--- src/rtl/cgra_conf_pkg.sv ---
// Shared definitions for the CGRA configuration bus: opcodes, field positions
// and the thread-index width helper.
package cgra_conf_pkg;

    localparam logic [3:0] CONF_OP_PC_MAX    = 4'd1;
    localparam logic [3:0] CONF_OP_PC_LOOP   = 4'd2;
    localparam logic [3:0] CONF_OP_MEM_WR    = 4'd3;
    localparam logic [3:0] CONF_OP_THREAD_EN = 4'd4;
    localparam logic [3:0] CONF_OP_RESTART   = 4'd5;

    localparam int CONF_OP_LSB   = 0;
    localparam int CONF_OP_MSB   = 3;
    localparam int CONF_TGT_LSB  = 4;
    localparam int CONF_TGT_MSB  = 15;
    localparam int CONF_THR_LSB  = 16;
    localparam int CONF_THR_MSB  = 23;
    localparam int CONF_ADDR_LSB = 24;
    localparam int CONF_ADDR_MSB = 39;
    localparam int CONF_DATA_LSB = 40;
    localparam int CONF_DATA_MSB = 63;

    // Thread index width, never narrower than one bit.
    function automatic int thread_w(input int n);
        return (n <= 2) ? 1 : $clog2(n);
    endfunction

endpackage

--- src/rtl/memory.sv ---
// Simple dual-port RAM: one write port, one registered read port.
// A read and write to the same address in one cycle returns the old word.
module memory #(
    parameter int ADDR_W = 4,
    parameter int DATA_W = 8
) (
    input  logic              clk,
    input  logic              we,
    input  logic [ADDR_W-1:0] waddr,
    input  logic [DATA_W-1:0] wdata,
    input  logic              re,
    input  logic [ADDR_W-1:0] raddr,
    output logic [DATA_W-1:0] rdata
);

    logic [DATA_W-1:0] mem [2**ADDR_W];

    always_ff @(posedge clk) begin
        if (we) begin
            mem[waddr] <= wdata;
        end
        if (re) begin
            rdata <= mem[raddr];
        end
    end

endmodule

--- src/rtl/reg_pipe.sv ---
// Enable-gated delay line of DEPTH registers, no reset.
module reg_pipe #(
    parameter int DEPTH  = 1,
    parameter int DATA_W = 8
) (
    input  logic              clk,
    input  logic              en,
    input  logic [DATA_W-1:0] d,
    output logic [DATA_W-1:0] q
);

    logic [DATA_W-1:0] stage_q [DEPTH];

    always_ff @(posedge clk) begin
        if (en) begin
            stage_q[0] <= d;
            for (int i = 1; i < DEPTH; i++) begin
                stage_q[i] <= stage_q[i-1];
            end
        end
    end

    assign q = stage_q[DEPTH-1];

endmodule

--- src/rtl/swicth_conf_decoder_mt.sv ---
// Registers the configuration bus word and turns it into one-cycle write
// strobes plus the thread/address/data fields that go with them.
module swicth_conf_decoder_mt
    import cgra_conf_pkg::*;
#(
    parameter int SWICTH_NUMBER = 0,
    parameter int NUM_THREADS   = 7,
    parameter int CONF_WIDTH    = 2,
    parameter int PC_WIDTH      = 1,
    parameter int TW            = 3
) (
    input  logic                  clk,
    input  logic                  rst,
    input  logic [63:0]           conf_bus_in,
    output logic                  pc_max_we,
    output logic                  pc_loop_we,
    output logic                  mem_we,
    output logic                  thread_en_we,
    output logic                  restart,
    output logic [TW-1:0]         thread,
    output logic [PC_WIDTH-1:0]   addr,
    output logic [CONF_WIDTH-1:0] data
);

    logic [3:0]  op;
    logic [11:0] tgt;
    logic [7:0]  thr;
    logic        tgt_hit;
    logic        thr_ok;
    logic        unused_bus;

    assign op         = conf_bus_in[CONF_OP_MSB:CONF_OP_LSB];
    assign tgt        = conf_bus_in[CONF_TGT_MSB:CONF_TGT_LSB];
    assign thr        = conf_bus_in[CONF_THR_MSB:CONF_THR_LSB];
    assign tgt_hit    = (tgt == 12'(SWICTH_NUMBER));
    // Widened compare so NUM_THREADS = 256 does not alias to zero.
    assign thr_ok     = ({1'b0, thr} < 9'(NUM_THREADS));
    assign unused_bus = ^conf_bus_in;

    always_ff @(posedge clk or negedge rst) begin
        if (!rst) begin
            pc_max_we    <= 1'b0;
            pc_loop_we   <= 1'b0;
            mem_we       <= 1'b0;
            thread_en_we <= 1'b0;
            restart      <= 1'b0;
            thread       <= '0;
            addr         <= '0;
            data         <= '0;
        end else begin
            pc_max_we    <= tgt_hit && thr_ok && (op == CONF_OP_PC_MAX);
            pc_loop_we   <= tgt_hit && thr_ok && (op == CONF_OP_PC_LOOP);
            mem_we       <= tgt_hit && thr_ok && (op == CONF_OP_MEM_WR);
            thread_en_we <= tgt_hit && thr_ok && (op == CONF_OP_THREAD_EN);
            restart      <= tgt_hit && (op == CONF_OP_RESTART);
            thread       <= thr[TW-1:0];
            addr         <= conf_bus_in[CONF_ADDR_LSB +: PC_WIDTH];
            data         <= conf_bus_in[CONF_DATA_LSB +: CONF_WIDTH];
        end
    end

endmodule

--- src/rtl/swicth_conf_control_mt.sv ---
// Per-switch multithreaded configuration controller: round-robin thread
// counter, per-thread PCs, configuration memory and a STAGE-aligned output pipe.
module swicth_conf_control_mt
    import cgra_conf_pkg::*;
#(
    parameter int SWICTH_NUMBER = 0,
    parameter int STAGE         = 1,
    parameter int NUM_THREADS   = 7,
    parameter int CONF_WIDTH    = 2,
    parameter int PC_WIDTH      = 1,
    localparam int TW           = thread_w(NUM_THREADS)
) (
    input  logic                  clk,
    input  logic                  rst,
    input  logic                  en_pc_net,
    input  logic [63:0]           conf_bus_in,
    output logic [CONF_WIDTH-1:0] swicth_conf_out,
    output logic [TW-1:0]         thread_idx_out
);

    localparam int AW         = TW + PC_WIDTH;
    localparam int PIPE_DEPTH = STAGE + 3;

    logic                  dec_pc_max_we;
    logic                  dec_pc_loop_we;
    logic                  dec_mem_we;
    logic                  dec_thread_en_we;
    logic                  dec_restart;
    logic [TW-1:0]         dec_thread;
    logic [PC_WIDTH-1:0]   dec_addr;
    logic [CONF_WIDTH-1:0] dec_data;

    logic [TW-1:0]         thread_idx;
    logic [PC_WIDTH-1:0]   pc      [NUM_THREADS];
    logic [PC_WIDTH-1:0]   pc_max  [NUM_THREADS];
    logic [PC_WIDTH-1:0]   pc_loop [NUM_THREADS];
    logic [NUM_THREADS-1:0] active;
    logic [PC_WIDTH-1:0]   cur_pc;
    logic [PC_WIDTH-1:0]   next_pc;

    logic [CONF_WIDTH-1:0] rd_data_p0;
    logic                  act_p0;
    logic [CONF_WIDTH-1:0] conf_p0;

    swicth_conf_decoder_mt #(
        .SWICTH_NUMBER (SWICTH_NUMBER),
        .NUM_THREADS   (NUM_THREADS),
        .CONF_WIDTH    (CONF_WIDTH),
        .PC_WIDTH      (PC_WIDTH),
        .TW            (TW)
    ) u_decoder (
        .clk          (clk),
        .rst          (rst),
        .conf_bus_in  (conf_bus_in),
        .pc_max_we    (dec_pc_max_we),
        .pc_loop_we   (dec_pc_loop_we),
        .mem_we       (dec_mem_we),
        .thread_en_we (dec_thread_en_we),
        .restart      (dec_restart),
        .thread       (dec_thread),
        .addr         (dec_addr),
        .data         (dec_data)
    );

    always_ff @(posedge clk or negedge rst) begin
        if (!rst) begin
            thread_idx <= '0;
        end else if (dec_restart) begin
            thread_idx <= '0;
        end else if (en_pc_net) begin
            thread_idx <= (thread_idx == TW'(NUM_THREADS - 1)) ? '0 : thread_idx + TW'(1);
        end
    end

    // Loop-back happens at pc_max; a loop point above pc_max simply wraps through zero.
    assign cur_pc  = pc[thread_idx];
    assign next_pc = (cur_pc == pc_max[thread_idx]) ? pc_loop[thread_idx] : cur_pc + PC_WIDTH'(1);

    always_ff @(posedge clk or negedge rst) begin
        if (!rst) begin
            for (int t = 0; t < NUM_THREADS; t++) begin
                pc[t]      <= '0;
                pc_max[t]  <= '0;
                pc_loop[t] <= '0;
            end
            active <= '0;
        end else begin
            if (dec_restart) begin
                for (int t = 0; t < NUM_THREADS; t++) begin
                    pc[t] <= '0;
                end
            end else if (en_pc_net && active[thread_idx]) begin
                pc[thread_idx] <= next_pc;
            end
            if (dec_pc_max_we) begin
                pc_max[dec_thread] <= dec_addr;
            end
            if (dec_pc_loop_we) begin
                pc_loop[dec_thread] <= dec_addr;
            end
            if (dec_thread_en_we) begin
                active[dec_thread] <= dec_data[0];
            end
        end
    end

    // Stage p0: memory read and the matching active flag.
    memory #(
        .ADDR_W (AW),
        .DATA_W (CONF_WIDTH)
    ) u_mem (
        .clk   (clk),
        .we    (dec_mem_we),
        .waddr ({dec_thread, dec_addr}),
        .wdata (dec_data),
        .re    (en_pc_net),
        .raddr ({thread_idx, cur_pc}),
        .rdata (rd_data_p0)
    );

    always_ff @(posedge clk) begin
        if (en_pc_net) begin
            act_p0 <= active[thread_idx];
        end
    end

    assign conf_p0 = act_p0 ? rd_data_p0 : '0;

    // Stages p1..: delay to line up with the switch's pipeline stage.
    reg_pipe #(
        .DEPTH  (PIPE_DEPTH),
        .DATA_W (CONF_WIDTH)
    ) u_pipe (
        .clk (clk),
        .en  (en_pc_net),
        .d   (conf_p0),
        .q   (swicth_conf_out)
    );

    assign thread_idx_out = thread_idx;

endmodule

--- config.mk ---
export PLATFORM = ihp-sg13g2
export DESIGN_NAME = swicth_conf_control_mt
export DESIGN_NICKNAME = d
export VERILOG_FILES = /design/src/rtl/cgra_conf_pkg.sv /design/src/rtl/memory.sv /design/src/rtl/reg_pipe.sv /design/src/rtl/swicth_conf_decoder_mt.sv /design/src/rtl/swicth_conf_control_mt.sv
export SDC_FILE = /design/constraint.sdc
export NUM_CORES = 1
export LEC_CHECK = 0
export BUFFER_PORTS_ARGS = -buffer_cell sg13g2_buf_2
export CORE_MARGIN = 20
export CORE_UTILIZATION = 40
export CTS_BUF_LIST = sg13g2_buf_4 sg13g2_buf_8
export CTS_CLUSTER_SIZE = 8
export DETAILED_ROUTE_END_ITERATION = 10
export GPL_TIMING_DRIVEN = 0
export PLACE_DENSITY_LB_ADDON = 0.2
export SETUP_SLACK_MARGIN = 0.1
export SLEW_MARGIN = 10
export SYNTH_ARGS = -nofsm -noshare
export SYNTH_HDL_FRONTEND = slang
export SYNTH_SLANG_ARGS = --single-unit
export TNS_END_PERCENT = 10
--- constraint.sdc ---
create_clock -name clk -period 1.2 [get_ports clk]
set_clock_uncertainty 0.05 [all_clocks]
set_input_delay 0.06 -clock clk [delete_from_list [all_inputs] [get_ports clk]]
set_output_delay 0.06 -clock clk [all_outputs]
set_load 0.05 [all_outputs]
--- ihp-sg13g2_excerpts/config.mk ---
# Some lines of ihp-sg13g2/config.mk
# A value set with ?= is a default, which the design's own settings replace.
export DONT_USE_CELLS += \
sg13g2_lgcp_1 \
sg13g2_sighold \
sg13g2_slgcp_1 \
sg13g2_dfrbp_2
export CORE_MARGIN ?= 17.5
export PLACE_DENSITY ?= 0.65
export MIN_ROUTING_LAYER    ?= Metal2
export MAX_ROUTING_LAYER    ?= Metal5
--- ihp-sg13g2_excerpts/tech.lef ---
# Some lines of ihp-sg13g2/lef/sg13g2_tech.lef
LAYER Metal1
  TYPE ROUTING ;
  DIRECTION HORIZONTAL ;
  PITCH 0.42 ;
  WIDTH 0.16 ;
END Metal1
LAYER Metal2
  TYPE ROUTING ;
  DIRECTION VERTICAL ;
  PITCH 0.48 ;
  WIDTH 0.20 ;
END Metal2
LAYER Metal3
  TYPE ROUTING ;
  DIRECTION HORIZONTAL ;
  PITCH 0.42 ;
  WIDTH 0.20 ;
END Metal3
LAYER Metal4
  TYPE ROUTING ;
  DIRECTION VERTICAL ;
  PITCH 0.48 ;
  WIDTH 0.20 ;
END Metal4
LAYER Metal5
  TYPE ROUTING ;
  DIRECTION HORIZONTAL ;
  PITCH 0.42 ;
  WIDTH 0.20 ;
END Metal5
# Some lines of ihp-sg13g2/lef/sg13g2_stdcell.lef
SITE CoreSite
  CLASS CORE ;
  SIZE 0.48 BY 3.78 ;
END CoreSite
--- ihp-sg13g2_excerpts/setRC.tcl ---
# Some lines of ihp-sg13g2/setRC.tcl
# Resistance in kohm and capacitance in pF, per um of wire. Final timing uses extracted values instead.
set_layer_rc -layer Metal2 -resistance 2.53519E-03 -capacitance 1.69121E-04
set_layer_rc -layer Metal3 -resistance 1.54329E-03 -capacitance 1.82832E-04
set_layer_rc -layer Metal4 -resistance 6.31424E-04 -capacitance 1.66454E-04
set_layer_rc -layer Metal5 -resistance 6.84051E-04 -capacitance 8.57431E-05
set_wire_rc -signal -resistance 2.07259E-03 -capacitance 1.73072E-04
set_wire_rc -clock -resistance 2.48603E-03 -capacitance 1.44812E-04
--- ihp-sg13g2_excerpts/cells.lib ---
/* Parts of the Liberty data used for synthesis and timing (excerpt, values as in the source).
   Cells: for some kinds of gate, the type with the most instances after synthesis (run 1). It also
   covers part of the worst setup path after synthesis (run 1). Delay tables are given for some arcs
   of that path, cut to the rows and columns near its slews and loads. Of an arc's conditions, only
   those that set its delay on the path are kept. Other cells, attributes and tables are omitted. */
/* ihp-sg13g2/lib/sg13g2_stdcell_typ_1p20V_25C.lib */
library (sg13g2_stdcell_typ_1p20V_25C) {
  delay_model : table_lookup;
  capacitive_load_unit (1,pf);
  leakage_power_unit : "1pW";
  time_unit : "1ns";
  voltage_unit : "1V";
  input_threshold_pct_fall : 50;
  input_threshold_pct_rise : 50;
  nom_temperature : 25;
  nom_voltage : 1.2;
  output_threshold_pct_fall : 50;
  output_threshold_pct_rise : 50;
  slew_lower_threshold_pct_fall : 20;
  slew_lower_threshold_pct_rise : 20;
  slew_upper_threshold_pct_fall : 80;
  slew_upper_threshold_pct_rise : 80;
  operating_conditions (sg13g2_stdcell_typ_1p20V_25C) {
    process : 1;
    temperature : 25;
    voltage : 1.2;
  }
  lu_table_template (TIMING_DELAY_7x7ds1) {
    variable_1 : input_net_transition;
    variable_2 : total_output_net_capacitance;
  }
  cell (sg13g2_a22oi_1) {
    area : 10.8486;
    pin (Y) {
      direction : "output";
      function : "!((A1*A2)+(B1*B2))";
      timing () {
        related_pin : "B2";
        timing_sense : negative_unate;
        timing_type : combinational;
        when : "(A1 * !A2)";
        cell_rise (TIMING_DELAY_7x7ds1) {
          index_1 ("0.0186, 0.0966");
          index_2 ("0.001, 0.0234, 0.039");
          values ( \
            "0.0488768, 0.181292, 0.271338", \
            "0.0767183, 0.216653, 0.307048" \
          );
        }
      }
    }
    pin (A1) {
      direction : "input";
      capacitance : 0.00310361;
    }
    pin (A2) {
      direction : "input";
      capacitance : 0.00309569;
    }
    pin (B1) {
      direction : "input";
      capacitance : 0.00303787;
    }
    pin (B2) {
      direction : "input";
      capacitance : 0.00301539;
    }
  }
  cell (sg13g2_buf_16) {
    area : 45.36;
    pin (X) {
      direction : "output";
      function : "A";
      timing () {
        related_pin : "A";
        timing_sense : positive_unate;
        timing_type : combinational;
        cell_rise (TIMING_DELAY_7x7ds1) {
          index_1 ("0.174, 0.3294, 0.6408");
          index_2 ("0.001, 0.3744");
          values ( \
            "0.118026, 0.195208", \
            "0.153532, 0.234971", \
            "0.20233, 0.294003" \
          );
        }
      }
    }
    pin (A) {
      direction : "input";
      capacitance : 0.0170499;
    }
  }
  cell (sg13g2_dfrbpq_1) {
    area : 48.9888;
    cell_leakage_power : 510.516;
    pin (Q) {
      direction : "output";
      function : "IQ";
      timing () {
        related_pin : "CLK";
        timing_sense : non_unate;
        timing_type : rising_edge;
        cell_rise (TIMING_DELAY_7x7ds1) {
          index_1 ("0.0186, 0.0966, 0.174");
          index_2 ("0.039, 0.0648, 0.108");
          values ( \
            "0.264872, 0.336742, 0.456284", \
            "0.303134, 0.374646, 0.494267", \
            "0.328671, 0.400172, 0.519756" \
          );
        }
      }
    }
    pin (CLK) {
      direction : "input";
      capacitance : 0.00276968;
    }
    pin (D) {
      direction : "input";
      capacitance : 0.00141962;
    }
    pin (RESET_B) {
      direction : "input";
      capacitance : 0.00508666;
    }
    ff (IQ,IQN) {
      clear : "RESET_B'";
      clocked_on : "CLK";
      next_state : "D";
    }
  }
  cell (sg13g2_mux2_1) {
    area : 18.144;
    cell_leakage_power : 246.339;
    pin (X) {
      direction : "output";
      function : "(!S*A0)+(S*A1)";
      timing () {
        related_pin : "S";
        timing_sense : negative_unate;
        timing_type : combinational;
        when : "(A0 * !A1)";
        cell_fall (TIMING_DELAY_7x7ds1) {
          index_1 ("0.0186, 0.0966, 0.174");
          index_2 ("0.001, 0.0234");
          values ( \
            "0.138607, 0.204684", \
            "0.171992, 0.237997", \
            "0.193266, 0.259153" \
          );
        }
      }
    }
    pin (A0) {
      direction : "input";
      capacitance : 0.00278055;
    }
    pin (A1) {
      direction : "input";
      capacitance : 0.00288461;
    }
    pin (S) {
      direction : "input";
      capacitance : 0.00505031;
    }
  }
  cell (sg13g2_nand2_1) {
    area : 7.2576;
    cell_leakage_power : 81.2456;
    pin (Y) {
      direction : "output";
      function : "!(A*B)";
    }
    pin (A) {
      direction : "input";
      capacitance : 0.00288593;
    }
    pin (B) {
      direction : "input";
      capacitance : 0.00297812;
    }
  }
  cell (sg13g2_nor2_1) {
    area : 7.2576;
    cell_leakage_power : 82.9235;
    pin (Y) {
      direction : "output";
      function : "!(A+B)";
    }
    pin (A) {
      direction : "input";
      capacitance : 0.00304068;
    }
    pin (B) {
      direction : "input";
      capacitance : 0.00291906;
    }
  }
  cell (sg13g2_o21ai_1) {
    area : 9.072;
    cell_leakage_power : 126.64;
    pin (Y) {
      direction : "output";
      function : "!((A1+A2)*B1)";
    }
    pin (A1) {
      direction : "input";
      capacitance : 0.00337155;
    }
    pin (A2) {
      direction : "input";
      capacitance : 0.0033406;
    }
    pin (B1) {
      direction : "input";
      capacitance : 0.00320963;
    }
  }
}
### Word-level counts from Yosys, hierarchy flattened

Memory sizes are Yosys's and may differ from the RTL's. A register that Yosys moved wholly into a read port is not among the register bits.
Cells that the tools add are included.

* order comparisons: 8
* bitwise gates (word level): 2
* $add $sub $neg: 2
* mux-type cells: 32
* eq/ne operators: 7
* reductions and logical operators: 13

Operators with widths (number)
* $bwmux W7: 4
* $mux W1: 15
* $mux W7: 2
* $bmux W1 S3: 4
* $logic_not A12 Y1: 1
* $logic_and A1 B1 Y1: 10
* $demux W1 S3: 3
* $mux W3: 3
* $eq A4 B2 Y1 const B: 2
* $eq A4 B3 Y1 const B: 2
* $ge A4 B4 Y1 const B: 2
* $lt A3 B4 Y1 const B: 2
* $lt A4 B1 Y1 const B: 2
* $lt A8 B3 Y1 const B: 1
* $not A3 Y4: 2
* $eq A4 B1 Y1 const B: 1
* $reduce_bool A2 Y1: 2
* $add A3 B1 Y3 const B: 1
* $eq A3 B3 Y1 const B: 1
* $ge A3 B1 Y1 const B: 1
* $mux W2: 1
* $add A1 B1 Y1 const B: 1
* $eq A1 B1 Y1: 1

* register bits: 43
* RAM bits: 40
* output and inout port bits: 5
* memories kept: 2
* bits of input ports: 67

Memory list
* u_mem.mem: words 16, width 2, rd ports 1, clocked after memory_dff 1, write ports 1, RTL line memory.sv:16 `logic [DATA_W-1:0] mem [2**ADDR_W];`
* u_pipe.stage_q: words 4, width 2, rd ports 4, clocked after memory_dff 0, write ports 4, RTL line reg_pipe.sv:12 `logic [DATA_W-1:0] stage_q [DEPTH];`

### Longest topological paths before layout

Gate-level depths: netlist (run 1).

* depth in word-level cells: 9
* depth in mapped cells: 8
* mapped depth without buffers: 5

### Cells and area by module

A second synthesis (run 1) with hierarchy kept.

* cell total of the unflattened synthesis: 358
* area total of the unflattened synthesis: 7849.0 µm²

Modules (own cells, without submodules)
* swicth_conf_control_mt: cells an instance 169, sequential area each 1567.6 µm², area each 3260.4 µm², times used 1
* memory: cells an instance 138, sequential area each 1665.6 µm², area each 3236.9 µm², times used 1
* swicth_conf_decoder_mt: cells an instance 33, sequential area each 538.9 µm², area each 762.0 µm², times used 1
* reg_pipe: cells an instance 18, sequential area each 391.9 µm², area each 589.7 µm², times used 1

### Worst setup path before layout (run 1)

No wires, ideal clock.

* path type: register to register
* start: reg thread_idx[1], in the netlist thread_idx_out[1]
* end: reg u_mem.rdata[1], read port of u_mem.mem
* library setup time: 0.128 ns
* stages on the path, launching flop included: 8
* slack: -0.237 ns
* arrival time: 1.259 ns
* cell sequence: dfrbpq_1 -> buf_16 -> mux2_1 -> mux4_1 -> buf_4 -> mux4_1 -> a22oi_1 -> a22oi_1

* longest elaborated chain between the ends: 4

Ends and longest elaborated chain
* start: declaration: RTL line swicth_conf_control_mt.sv:33 `logic [TW-1:0] thread_idx;`
* start signal: assignment: RTL line swicth_conf_control_mt.sv:71 `thread_idx <= (thread_idx == TW'(NUM_THREADS - 1)) ? '0 : thread_idx + TW'(1);`
* $not A3 Y4 (implied by the code): RTL line swicth_conf_control_mt.sv:76 `assign cur_pc = pc[thread_idx];`
* $bmux W1 S3: RTL line swicth_conf_control_mt.sv:76
* $mux W1 (implied by the code) (2 in series): RTL line swicth_conf_control_mt.sv:76
* end: declaration: RTL line memory.sv:13 `output logic [DATA_W-1:0] rdata`

Several ways; a longest one is shown, not always the timed one. The select of a mux whose other input is x is not followed.
A chain may end at the register's enable or synchronous reset.

### Worst setup path in the final report (run 1)

* start: reg thread_idx[1], in the netlist thread_idx_out[1]
* end: reg pc[3] in the netlist's numbering

* longest elaborated chain between the ends: 9

Ends and longest elaborated chain
* $not A3 Y4 (implied by the code): RTL line swicth_conf_control_mt.sv:76, swicth_conf_control_mt.sv:77, swicth_conf_control_mt.sv:93
* $bmux W1 S3, on equally long branches: RTL line swicth_conf_control_mt.sv:76, swicth_conf_control_mt.sv:77
* $mux W1, on equally long branches (2 in series): RTL line swicth_conf_control_mt.sv:76, swicth_conf_control_mt.sv:77
* $add A1 B1 Y1 or $eq A1 B1 Y1 (tied branches): RTL line swicth_conf_control_mt.sv:77 `assign next_pc = (cur_pc == pc_max[thread_idx]) ? pc_loop[thread_idx] : cur_pc + PC_WIDTH'(1);`
* $mux W1: RTL line swicth_conf_control_mt.sv:77
* $bwmux W7: RTL line swicth_conf_control_mt.sv:93 `pc[thread_idx] <= next_pc;`
* $mux W7: RTL line swicth_conf_control_mt.sv:92 `end else if (en_pc_net && active[thread_idx]) begin`
* $mux W7: RTL line swicth_conf_control_mt.sv:88 `if (dec_restart) begin`
* end signal: indexed assignment: RTL line swicth_conf_control_mt.sv:93
* end: declaration: RTL line swicth_conf_control_mt.sv:34 `logic [PC_WIDTH-1:0] pc [NUM_THREADS];`

Several ways; a longest one is shown, not always the timed one. The select of a mux whose other input is x is not followed.

### Cells and area after synthesis (run 1), for the excerpt's cell types

Cells by type
* dfrbpq_1: number 85, area 4164.0 µm²
* mux2_1: number 71, area 1288.2 µm²
* nor2_1: number 34, area 246.8 µm²
* o21ai_1: number 17, area 154.2 µm²
* nand2_1: number 16, area 116.1 µm²
* a22oi_1: number 9, area 97.6 µm²
* buf_16: number 1, area 45.4 µm²
* types not in the excerpt (20): number 110, area 1299.1 µm²
* all cells: number 343, area 7411.5 µm²

### Slew, load and delay along the worst setup path after synthesis (run 1)

No wires, ideal clock.

* path type: register to register
* launch clock arrival: 0.0000 ns

Arc by arc
* dfrbpq_1: timing arc CLK to Q, transitions rise to rise, input slew 0.0000 ns, load capacitance 0.0673 pF, arc delay 0.3347 ns, output arrival 0.3347 ns
* buf_16: timing arc A to X, transitions rise to rise, input slew 0.2792 ns, load capacitance 0.0521 pF, arc delay 0.1530 ns, output arrival 0.4877 ns
* mux2_1: timing arc S to X, transitions rise to fall, input slew 0.0386 ns, load capacitance 0.0055 pF, arc delay 0.1606 ns, output arrival 0.6483 ns
* mux4_1: timing arc A3 to X, transitions fall to fall, input slew 0.0426 ns, load capacitance 0.0036 pF, arc delay 0.1902 ns, output arrival 0.8385 ns
* buf_4: timing arc A to X, transitions fall to fall, input slew 0.0415 ns, load capacitance 0.0334 pF, arc delay 0.0959 ns, output arrival 0.9345 ns
* mux4_1: timing arc S0 to X, transitions fall to rise, input slew 0.0405 ns, load capacitance 0.0032 pF, arc delay 0.1940 ns, output arrival 1.1285 ns
* a22oi_1: timing arc A2 to Y, transitions rise to fall, input slew 0.0359 ns, load capacitance 0.0030 pF, arc delay 0.0635 ns, output arrival 1.1920 ns
* a22oi_1: timing arc B2 to Y, transitions fall to rise, input slew 0.0638 ns, load capacitance 0.0014 pF, arc delay 0.0675 ns, output arrival 1.2595 ns

* arrival time: 1.2595 ns
* data required time: 1.0222 ns
* slack: -0.2373 ns

==> results of run 1 <==
routing by layer:
layer   GRT usage, %  part of all wire, %
Metal2          14.6                   53
Metal3          9.92                   45
Metal4             0                  1.4
Metal5             0                 0.16
final timing paths:
| kind | from | to | slack [ns] | cells after the start |
|---|---|---|---|---|
| max | thread_idx_out[1] | pc[3] | -0.21 | 9 |
| min | conf_bus_in[22] | u_decoder.thread_en_we | 0.04 | 5 |
| max reg2reg | thread_idx_out[1] | pc[3] | -0.21 | 9 |
| min reg2reg | pc_loop[5] | pc_loop[5] | 0.24 | 2 |
| max in group asynchronous | rst | pc_max[2] | 0.25 | 5 |
| min in group asynchronous | rst | u_decoder.thread[2] | 0.37 | 3 |
sequential cells by signal, summed over array words and instances (netlist names):
name,cells
act_p0,1
active,7
pc,7
pc_loop,7
pc_max,7
thread_idx_out,3
u_decoder.addr,1
u_decoder.data,2
u_decoder.mem_we,1
u_decoder.pc_loop_we,1
u_decoder.pc_max_we,1
u_decoder.restart,1
u_decoder.thread,3
u_decoder.thread_en_we,1
u_mem.mem,32
u_mem.rdata,2
u_pipe.stage_q,8
worst reg2reg max path: stages, from the launching register on:
cell and delay (ns):
dfrbpq_2 0.21, buf_16 0.08, buf_16 0.07, buf_8 0.07, mux4_1 0.26, nor2_2 0.06
a22oi_1 0.07, a221oi_1 0.19, buf_4 0.18, a21oi_2 0.06
cell type report:
class | instances | share of cell area [%]
flip-flops and latches | 85 | 44.6
inverters | 9 | 0.621
repair buffers | 85 | 10.7
multi-input cells | 228 | 33.2
plain buffers | 20 | 2.64
tie cells | 43 | 3.34
clock inverters | 11 | 0.641
clock buffers | 17 | 4.19
synthesized netlist by cell type (3+ instances only):
| master | instances |
|---|---|
| nor2b_1 | 9 |
| nor3_1 | 8 |
| and4_1 | 5 |
| a21oi_1 | 14 |
| and2_1 | 3 |
| nand2b_1 | 5 |
| and3_1 | 5 |
| a22oi_1 | 9 |
| inv_1 | 9 |
| mux2_1 | 71 |
| nand2_1 | 16 |
| o21ai_1 | 17 |
| dfrbpq_1 | 85 |
| nor2_1 | 34 |
| mux4_1 | 9 |
| buf_1 | 15 |
| nand4_1 | 5 |
| nor4_1 | 3 |
| nand3_1 | 10 |
kinds of logic after synthesis:
family	after synthesis	share of synthesized area, %
compound gates	43	5.67
buf+inv	29	3.50
flops	85	56.2
mux	80	22.0
other cells	1	0.0979
simple gates	105	12.5
power breakdown:
group	internal (mW)	switching (mW)	total, mW
logic	0.837	0.621	1.46
registers	3.99	0.0506	4.04
clock network	1.03	0.747	1.78
stage by stage:
| step | utilization (%) | setup TNS [ns] |
|---|---|---|
| 3_3_place_gp | 44.6 | -1.34 |
| 2_1_floorplan | - | -0.934 |
| 3_5_place_dp | 45.6 | -9.04 |
| 4_1_cts | 50.9 | -1.96 |
| 5_1_grt | 52.0 | -2.45 |
| 6_report | 52.0 | -1.90 |
what timing repair did:
| action | 4_1_cts | 5_1_grt |
|---|---|---|
| gates cloned | 0 | 0 |
| endpoints found under the hold margin | 14 | 0 |
| gates resized for setup | 33 | 29 |
| setup endpoints to repair | 46 | 51 |
| hold buffers | 17 | 0 |
| pin swaps | 7 | 18 |
| setup buffers | 6 | 5 |
cell usage in the layout (no fill, tap or decap), types with 2 or more instances in the layout:
master and n:
buf_2 41, buf_16 3, a22oi_1 9, nor2_2 7, nand2_1 13, nor4_1 3
nand2_2 3, and4_1 5, and3_1 5, nor2_1 27, o21ai_1 17, nand3_1 10
a21oi_1 6, nand2b_1 5, buf_8 24, dlygate4sd3_1 17, nand3b_1 2, nor2b_1 6
tiehi 43, buf_1 34, a21oi_2 8, inv_1 17, and2_1 3, mux4_1 9
dfrbpq_2 2, nor2b_2 3, nand4_1 5, a221oi_1 2, dfrbpq_1 83, nor3_1 4
inv_2 2, mux2_1 70, nor3_2 4, buf_4 3
==> impl_metrics.json, run 1 <==
{
  "crit_required_ns": 1.36,
  "fillers": 963,
  "avgSynthCellArea_um2": 21.6,
  "dp_slack_ns": -0.724,
  "clkTransAtPathRegs_ns": 0.03,
  "first_pass_iters": 4,
  "coreArea_um2": 18000,
  "critPathSlowestCell": "mux4_1",
  "cts_root_buffer": "buf_4",
  "placed_area_um2": 8200,
  "yosysWarnings": 1,
  "place_inst": 442,
  "grt_pass1_wl_um": 21200,
  "worstSetupPathType": "reg2reg",
  "multi_input_area_um2": 3100,
  "status": "complete, but fails checks",
  "nWellTaps": 0,
  "setup_violations": 10,
  "cp_common_cell": "buf_16",
  "seq_area_um2": 4170,
  "ys_ff_latch": 85,
  "fin_cells": 498,
  "finalWorstSetupSlack_ns": -0.211,
  "path_cells": "buf_16, buf_16, buf_8, mux4_1, nor2_2, a22oi_1, a221oi_1, buf_4, a21oi_2",
  "finalWeightedCongestion": 0.543,
  "syn_area_um2": 7410,
  "total_power_mw": 7.28,
  "synth_top_area_cell": "dfrbpq_1",
  "wl_metal4_um": 187,
  "antenna_found_initial": 0,
  "wl_metal3_um": 6020,
  "arrival_ns": 1.57,
  "drive_above_1_share_pct": 20.5,
  "rsz0062_at_grt": "true",
  "io-pin-count": 72,
  "maxCapViolCount": 0,
  "start_kind": "register",
  "synthCells": 343,
  "die_w_um": 176,
  "slew_viol_final": 0,
  "vias_per_cell": 6.03,
  "ys_top_cells_by_area": "dfrbpq_1, mux2_1, mux4_1",
  "htree_levels": 4,
  "worstHoldPathType": "in2reg",
  "wl_um": 13200,
  "cp-end-kind": "register",
  "slowest_delay_ns": 0.26,
  "drt_iter0_drc": 142,
  "io_buffers": 33,
  "crit_fanout": 7,
  "wl_metal2_um": 7010,
  "cts_sinks": 85,
  "path_buf_inv": 4,
  "antenna_cells": 0,
  "first_global_vias": 3263,
  "p_per_area_nw_per_um2": 779,
  "start_util_pct": 41.2,
  "cts_tree": "done",
  "fmax_ghz": 0.709,
  "min_period_over_period_pct": 118,
  "holdWs_ns": 0.0428,
  "drv_fanout": 1,
  "cts_buffers": 17,
  "area_growth_pct": 26.0,
  "ys_types": 27,
  "fin_nets": 556,
  "fp.dieH_um": 176,
  "violations": "fanout limit, setup timing",
  "gr-total-overflow": 0,
  "dp.final_hpwl_um": 9910,
  "power_leakage_nw": 602,
  "route.vias.total": 3003,
  "fin_area_um2": 9340,
  "wl_per_cell_um": 26.6,
  "clockBufferDepth": 2,
  "vdd_drop_max_uv": 7410,
  "synth_flop_cell": "dfrbpq_1",
  "relSlewSlack_pct": 88.1,
  "clock_latency_ns": 0.33,
  "critPathTopFamily": "buffers and inverters",
  "grt.total_usage_pct": 6.01,
  "die_area_um2": 31000,
  "ys_seq_area_share_pct": 56.2,
  "num_rows": 35,
  "grt_max_degree": 17,
  "ant_nets": 0,
  "fin_crit_ns": 1.41,
  "synth_top_area_share_pct": 56.2,
  "worst_pin_slew_ns": 0.299,
  "drc": 0,
  "hold_viol": 0
}
Power figures use the tool's default switching activity.
==> run 2: changes to the inputs <==
--- a/config.mk
+++ b/config.mk
@@ -18,4 +18,5 @@
 export SYNTH_ARGS = -nofsm -noshare
 export SYNTH_HDL_FRONTEND = slang
+export SYNTH_HIERARCHICAL = 1
 export SYNTH_SLANG_ARGS = --single-unit
 export TNS_END_PERCENT = 10
--- a/constraint.sdc
+++ b/constraint.sdc
@@ -3,3 +3,3 @@
 set_input_delay 0.06 -clock clk [delete_from_list [all_inputs] [get_ports clk]]
 set_output_delay 0.06 -clock clk [all_outputs]
-set_load 0.05 [all_outputs]
+set_load 0.1 [all_outputs]
==> run 2 against run 1 <==
Effect of this change: the run still ends with fanout limit, setup timing unresolved; wire length shrank 2.1%; final cell count grew 1.2%; synthesized cell count grew 4.4%; sequential share of layout area shrank 0.89 points; register-to-register slack lost 0.13 ns; die area grew 4.5%; global-route usage shrank 0.37 points; area after synthesis grew 5.9%; critical path type unchanged; largest cell class unchanged.
==> impl_metrics.json, run 2 <==
{
  "finalWorstSetupSlack_ns": -0.345,
  "cp-end-kind": "register",
  "synth_common_cells": "dfrbpq_1, mux2_1, nor2_1",
  "syn_area_um2": 7850,
  "wl_metal4_um": 134,
  "crit_fanout": 8,
  "maxCapViolCount": 0,
  "rsz0062_at_grt": "true",
  "power_leakage_nw": 651,
  "final_cell_mix": "dfrbpq_1, mux2_1, tiehi",
  "worstHoldPathType": "in2reg",
  "nWellTaps": 0,
  "antenna_found_initial": 0,
  "clock_latency_ns": 0.23,
  "cts_tree": "done",
  "ys_seq_area_share_pct": 53.1,
  "worstSetupPathType": "reg2reg",
  "grt_pass1_wl_um": 21100,
  "wl_per_cell_um": 25.7,
  "synth_top_area_cell": "dfrbpq_1",
  "largest_reg_flops": 32,
  "cts_buffers": 17,
  "cts_root_buffer": "buf_8",
  "p_per_area_nw_per_um2": 822,
  "mostFrequentLayoutCell": "dfrbpq_1",
  "worst_pin_slew_ns": 0.307,
  "grt_max_degree": 17,
  "synthCells": 358,
  "holdWs_ns": 0.0254,
  "fp.dieH_um": 180,
  "synth_top_area_share_pct": 53.1,
  "avgSynthCellArea_um2": 21.9,
  "wl_metal3_um": 6150,
  "first_global_vias": 3320,
  "area_growth_pct": 21.7,
  "slew_viol_final": 0,
  "hold_viol": 0,
  "ys_top_cells_by_area": "dfrbpq_1, mux2_1, mux4_1",
  "yosysMostFrequentCell": "dfrbpq_1",
  "antenna_cells": 0,
  "tns_ns": -2.69,
  "dp_slack_ns": -0.775,
  "dp.final_hpwl_um": 9710,
  "fin_nets": 562,
  "arrival_ns": 1.60,
  "fin_crit_ns": 1.54,
  "violations": "fanout limit, setup timing",
  "drc": 0,
  "cts_sinks": 85,
  "drive_above_1_share_pct": 21.4,
  "fillers": 1064,
  "first_pass_iters": 4,
  "die_area_um2": 32400,
  "start_kind": "register",
  "io_buffers": 34,
  "clkTransAtPathRegs_ns": 0.03,
  "fin_util_pct": 50.2,
  "min_period_over_period_pct": 129,
  "total_power_mw": 7.85,
  "status": "complete, but fails checks",
  "io-pin-count": 72,
  "setup_violations": 10,
  "wl_um": 13000,
  "num_rows": 36,
  "ys_types": 36,
  "htree_levels": 4,
  "fmax_ghz": 0.647,
  "relSlewSlack_pct": 87.8,
  "grt.total_usage_pct": 5.64,
  "coreArea_um2": 19000,
  "largest-register": "u_mem/mem",
  "finalWeightedCongestion": 0.551,
  "clockBufferDepth": 2,
  "wl_metal2_um": 6660,
  "vias_per_cell": 5.86,
  "yosysWarnings": 6,
  "drt_iter0_drc": 133,
  "reg_top3": "u_mem/mem x32, u_pipe/stage_q x8",
  "die_w_um": 180,
  "route.vias.total": 2954,
  "crit_required_ns": 1.25,
  "synth_flop_cell": "dfrbpq_1",
  "gr-total-overflow": 0,
  "vdd_drop_max_uv": 12300,
  "drv_fanout": 1,
  "ant_nets": 0,
  "ys_ff_latch": 85,
  "start_util_pct": 41.3
}
## run 2: changes by cell type after synthesis, moves of 4 or more
cell and change:
a21oi_1 -13, buf_1 -10, nand2b_1 +9, nor2_1 -8, a22oi_1 -7, nand2_1 +6, nor2_2 +6, and4_1 -5
buf_16 +5, nand4_1 +5, a21o_1 +4, nor2b_1 +4, nor3_2 +4, or2_1 +4
## run 2: layer usage
| metal | share of wire [%] | global-route usage (%) |
|---|---|---|
| Metal5 | 0 | 0 |
| Metal4 | 1.0 | 0 |
| Metal3 | 48 | 9.66 |
| Metal2 | 51 | 13.3 |
## run 2: final cells by class
type	count	area, um2	area share, %
inverters	8	47.2	0.494
tie cells	43	312	3.27
clock inverters	11	59.9	0.627
clock buffers	17	401	4.20
plain buffers	17	417	4.37
multi-input cells	245	3250	34.0
flip-flops and latches	85	4170	43.7
repair buffers	78	887	9.29
## run 2: critical path, stage by stage (launching register included)
cell	delay (ns)
dfrbpq_2	0.22
buf_16	0.09
buf_16	0.06
mux2_1	0.15
mux4_1	0.27
buf_16	0.11
buf_16	0.07
nand2b_1	0.10
o21ai_1	0.12
or4_1	0.11
nand3_1	0.07
## run 2: logic make-up (layout without fill, tap and decap cells)
kind of cell,count (synthesis),count (layout),share of synthesized area (%)
buffers and inverters,25,131,5.69
flip-flops,85,85,53.1
AO/OA/AOI/OAI,22,22,2.82
AND/OR/NAND/NOR,138,138,16.5
XOR/XNOR,1,1,0.185
other,3,43,0.277
multiplexers,84,84,21.5
## run 2: through the flow
step | std cells | instance area [um2]
detailed placement | 456 | 8630
global placement | 432 | 8450
CTS | 503 | 9520
global route | 504 | 9550
finish | 504 | 9550
floorplan | 398 | 8140
## run 2: what timing repair did
item,4_1_cts,5_1_grt
setup endpoints to repair,35,32
hold buffers,12,0
setup buffers,7,1
resized for setup,33,6
gates cloned,0,0
pin swaps,12,6
endpoints found under the hold margin,11,0
## run 2: path summary, 6_finish.rpt
kind / slack (ns) / start / end / depth (start not counted)
setup reg to reg: -0.34 / thread_idx_out[2] / u_mem/rdata[0] / 10
max in group asynchronous: 0.56 / rst / pc[0] / 3
hold / removal: 0.03 / conf_bus_in[5] / u_decoder/pc_max_we / 4
min in group asynchronous: 0.15 / rst / pc_loop[6] / 2
setup / recovery: -0.34 / thread_idx_out[2] / u_mem/rdata[0] / 10
hold reg to reg: 0.25 / act_p0 / act_p0 / 2
## run 2: report_power, final
part | internal (mW) | switching (mW)
Combinational | 1.21 | 0.835
Clock | 1.06 | 0.752
Sequential | 3.93 | 0.0623
Total | 6.20 | 1.65
==> run 3: changes to the inputs <==
SYNTH_HIERARCHICAL = unset   (was 1)
==> run 3 against run 2 <==
Effect of this change: the run still ends with fanout limit, setup timing unresolved; register-to-register slack improved by 0.14 ns; sequential power increased by 1%; clock power about the same; via count increased by 2.3%; global-route usage increased by 0.54 points.
==> impl_metrics.json, run 3 (same netlist as run 1, synthesis figures left out) <==
{
  "status": "complete, but fails checks",
  "violations": "fanout limit, setup timing",
  "dp_slack_ns": -0.746,
  "io-pin-count": 72,
  "vdd_drop_max_uv": 7540,
  "fin_cells": 501,
  "gr-total-overflow": 0,
  "power_leakage_nw": 596,
  "fin_util_pct": 52.0,
  "grt_pass1_wl_um": 21300,
  "comb_power_share_pct": 21.1,
  "slowest_delay_ns": 0.23,
  "slew_viol_final": 0,
  "antenna_found_initial": 0,
  "route.vias.total": 3023,
  "use_metal3_pct": 9.74,
  "die_area_um2": 31000,
  "metal4_usage_pct": 0.117,
  "fmax_ghz": 0.711,
  "crit_required_ns": 1.36,
  "largest-register": "u_mem.mem",
  "coreArea_um2": 18000,
  "wl_metal4_um": 238,
  "path_cells": "buf_16, buf_16, mux2_1, mux4_1, buf_8, buf_8, mux2_1, a21oi_2, a22oi_1",
  "clkTransAtPathRegs_ns": 0.04,
  "drv_fanout": 1,
  "worstHoldPathType": "in2reg",
  "area_growth_pct": 26.1,
  "maxCapViolCount": 0,
  "finalWeightedCongestion": 0.544,
  "start_kind": "register",
  "dp.final_hpwl_um": 9880,
  "crit_fanout": 8,
  "fin_crit_ns": 1.41,
  "worst_pin_slew_ns": 0.272,
  "wl_metal3_um": 5990,
  "wl_per_cell_um": 27.0,
  "relSlewSlack_pct": 89.2,
  "largest_reg_flops": 32,
  "wl_um": 13500,
  "cts_sinks": 85,
  "cts_root_buffer": "buf_4",
  "io_buffers": 33,
  "tns_ns": -1.40,
  "rsz0062_at_grt": "true",
  "reg_top3": "u_mem.mem x32, u_pipe.stage_q x8",
  "start_util_pct": 41.2,
  "finalWorstSetupSlack_ns": -0.207,
  "setup_violations": 10,
  "drc": 0,
  "ant_nets": 0,
  "p_per_area_nw_per_um2": 791,
  "htree_levels": 4,
  "drt_iter0_drc": 158,
  "arrival_ns": 1.57,
  "drive_above_1_share_pct": 19.6,
  "cts_tree": "done",
  "p_switching_mw": 1.54,
  "vias_per_cell": 6.03,
  "die_w_um": 176,
  "antenna_cells": 0,
  "p_clk_share_pct": 24.2,
  "holdWs_ns": 0.0305,
  "num_rows": 35,
  "swShare_pct": 20.8,
  "wl_metal2_um": 7280,
  "cts_buffers": 17,
  "mostFrequentLayoutCell": "dfrbpq_1",
  "worstSetupPathType": "reg2reg",
  "clock_latency_ns": 0.34,
  "min_period_over_period_pct": 117,
  "internal-power_mw": 5.86,
  "critPathSlowestCell": "mux4_1",
  "grt.total_usage_pct": 6.18,
  "hold_viol": 0,
  "place_inst": 442,
  "grt_max_degree": 17,
  "fp.dieH_um": 176,
  "grt_busiest_layer": "Metal2",
  "cp-end-kind": "register",
  "nWellTaps": 0,
  "final_cell_mix": "dfrbpq_1, mux2_1, tiehi",
  "first_global_vias": 3265,
  "grtUsagemetal2_pct": 15.6,
  "clockBufferDepth": 2,
  "first_pass_iters": 4,
  "fin_nets": 559,
  "seq_power_share_pct": 54.7
}
-- run 3: cell type report --
class | count | area [um2]
Buffer | 20 | 252
Clock buffer | 17 | 392
Clock inverter | 11 | 59.9
Fill cell | 991 | 8620
Inverter | 9 | 56.2
Multi-Input combinational cell | 228 | 3080
Sequential cell | 85 | 4170
Tie cell | 43 | 312
Timing Repair Buffer | 88 | 1030
-- run 3: routing by layer --
metal / vias up / part of all wire [%]
Metal1: 1586 / -
Metal2: 1382 / 54
Metal3: 55 / 44
Metal4: 0 / 1.8
Metal5: - / 0
-- run 3: critical path: cells and delay by family, from the launching register on --
kind | cells | cell delay, ns
buf+inv | 4 | 0.32
flops | 1 | 0.21
compound gates | 2 | 0.14
mux | 3 | 0.54
-- run 3: repair_timing --
action                                  CTS  global route
pin swaps                                13            15
setup buffers                            13             1
resized for setup                        45            12
endpoints found under the hold margin    14             0
hold buffers                             17             0
endpoints found under the setup margin   46            46
-- run 3: stage by stage --
| step | instance area [um2] | total power, mW |
|---|---|---|
| 2_1_floorplan | 7720 | 5.01 |
| 3_3_place_gp | 8020 | 5.24 |
| 3_5_place_dp | 8200 | 5.32 |
| 4_1_cts | 9280 | 7.41 |
| 5_1_grt | 9350 | 7.63 |
| 6_report | 9350 | 7.40 |
-- run 3: power groups by stage --
stage,clock network (mW),registers [mW],logic (mW)
2_1_floorplan,0,4.27,0.742
3_5_place_dp,0,4.09,1.23
5_1_grt,1.94,4.05,1.64
4_1_cts,1.83,4.04,1.54
6_report,1.79,4.04,1.56
3_3_place_gp,0,4.08,1.16
-- run 3: final timing paths --
kind	endpoint	slack, ns	start	depth (start not counted)
min	u_decoder.thread_en_we	0.03	conf_bus_in[19]	5
min in group asynchronous	u_decoder.thread_en_we	0.34	rst	3
min reg2reg	pc_loop[6]	0.24	pc_loop[6]	2
max reg2reg	u_mem.rdata[1]	-0.21	thread_idx_out[1]	9
max	u_mem.rdata[1]	-0.21	thread_idx_out[1]	9
max in group asynchronous	u_decoder.restart	0.20	rst	5
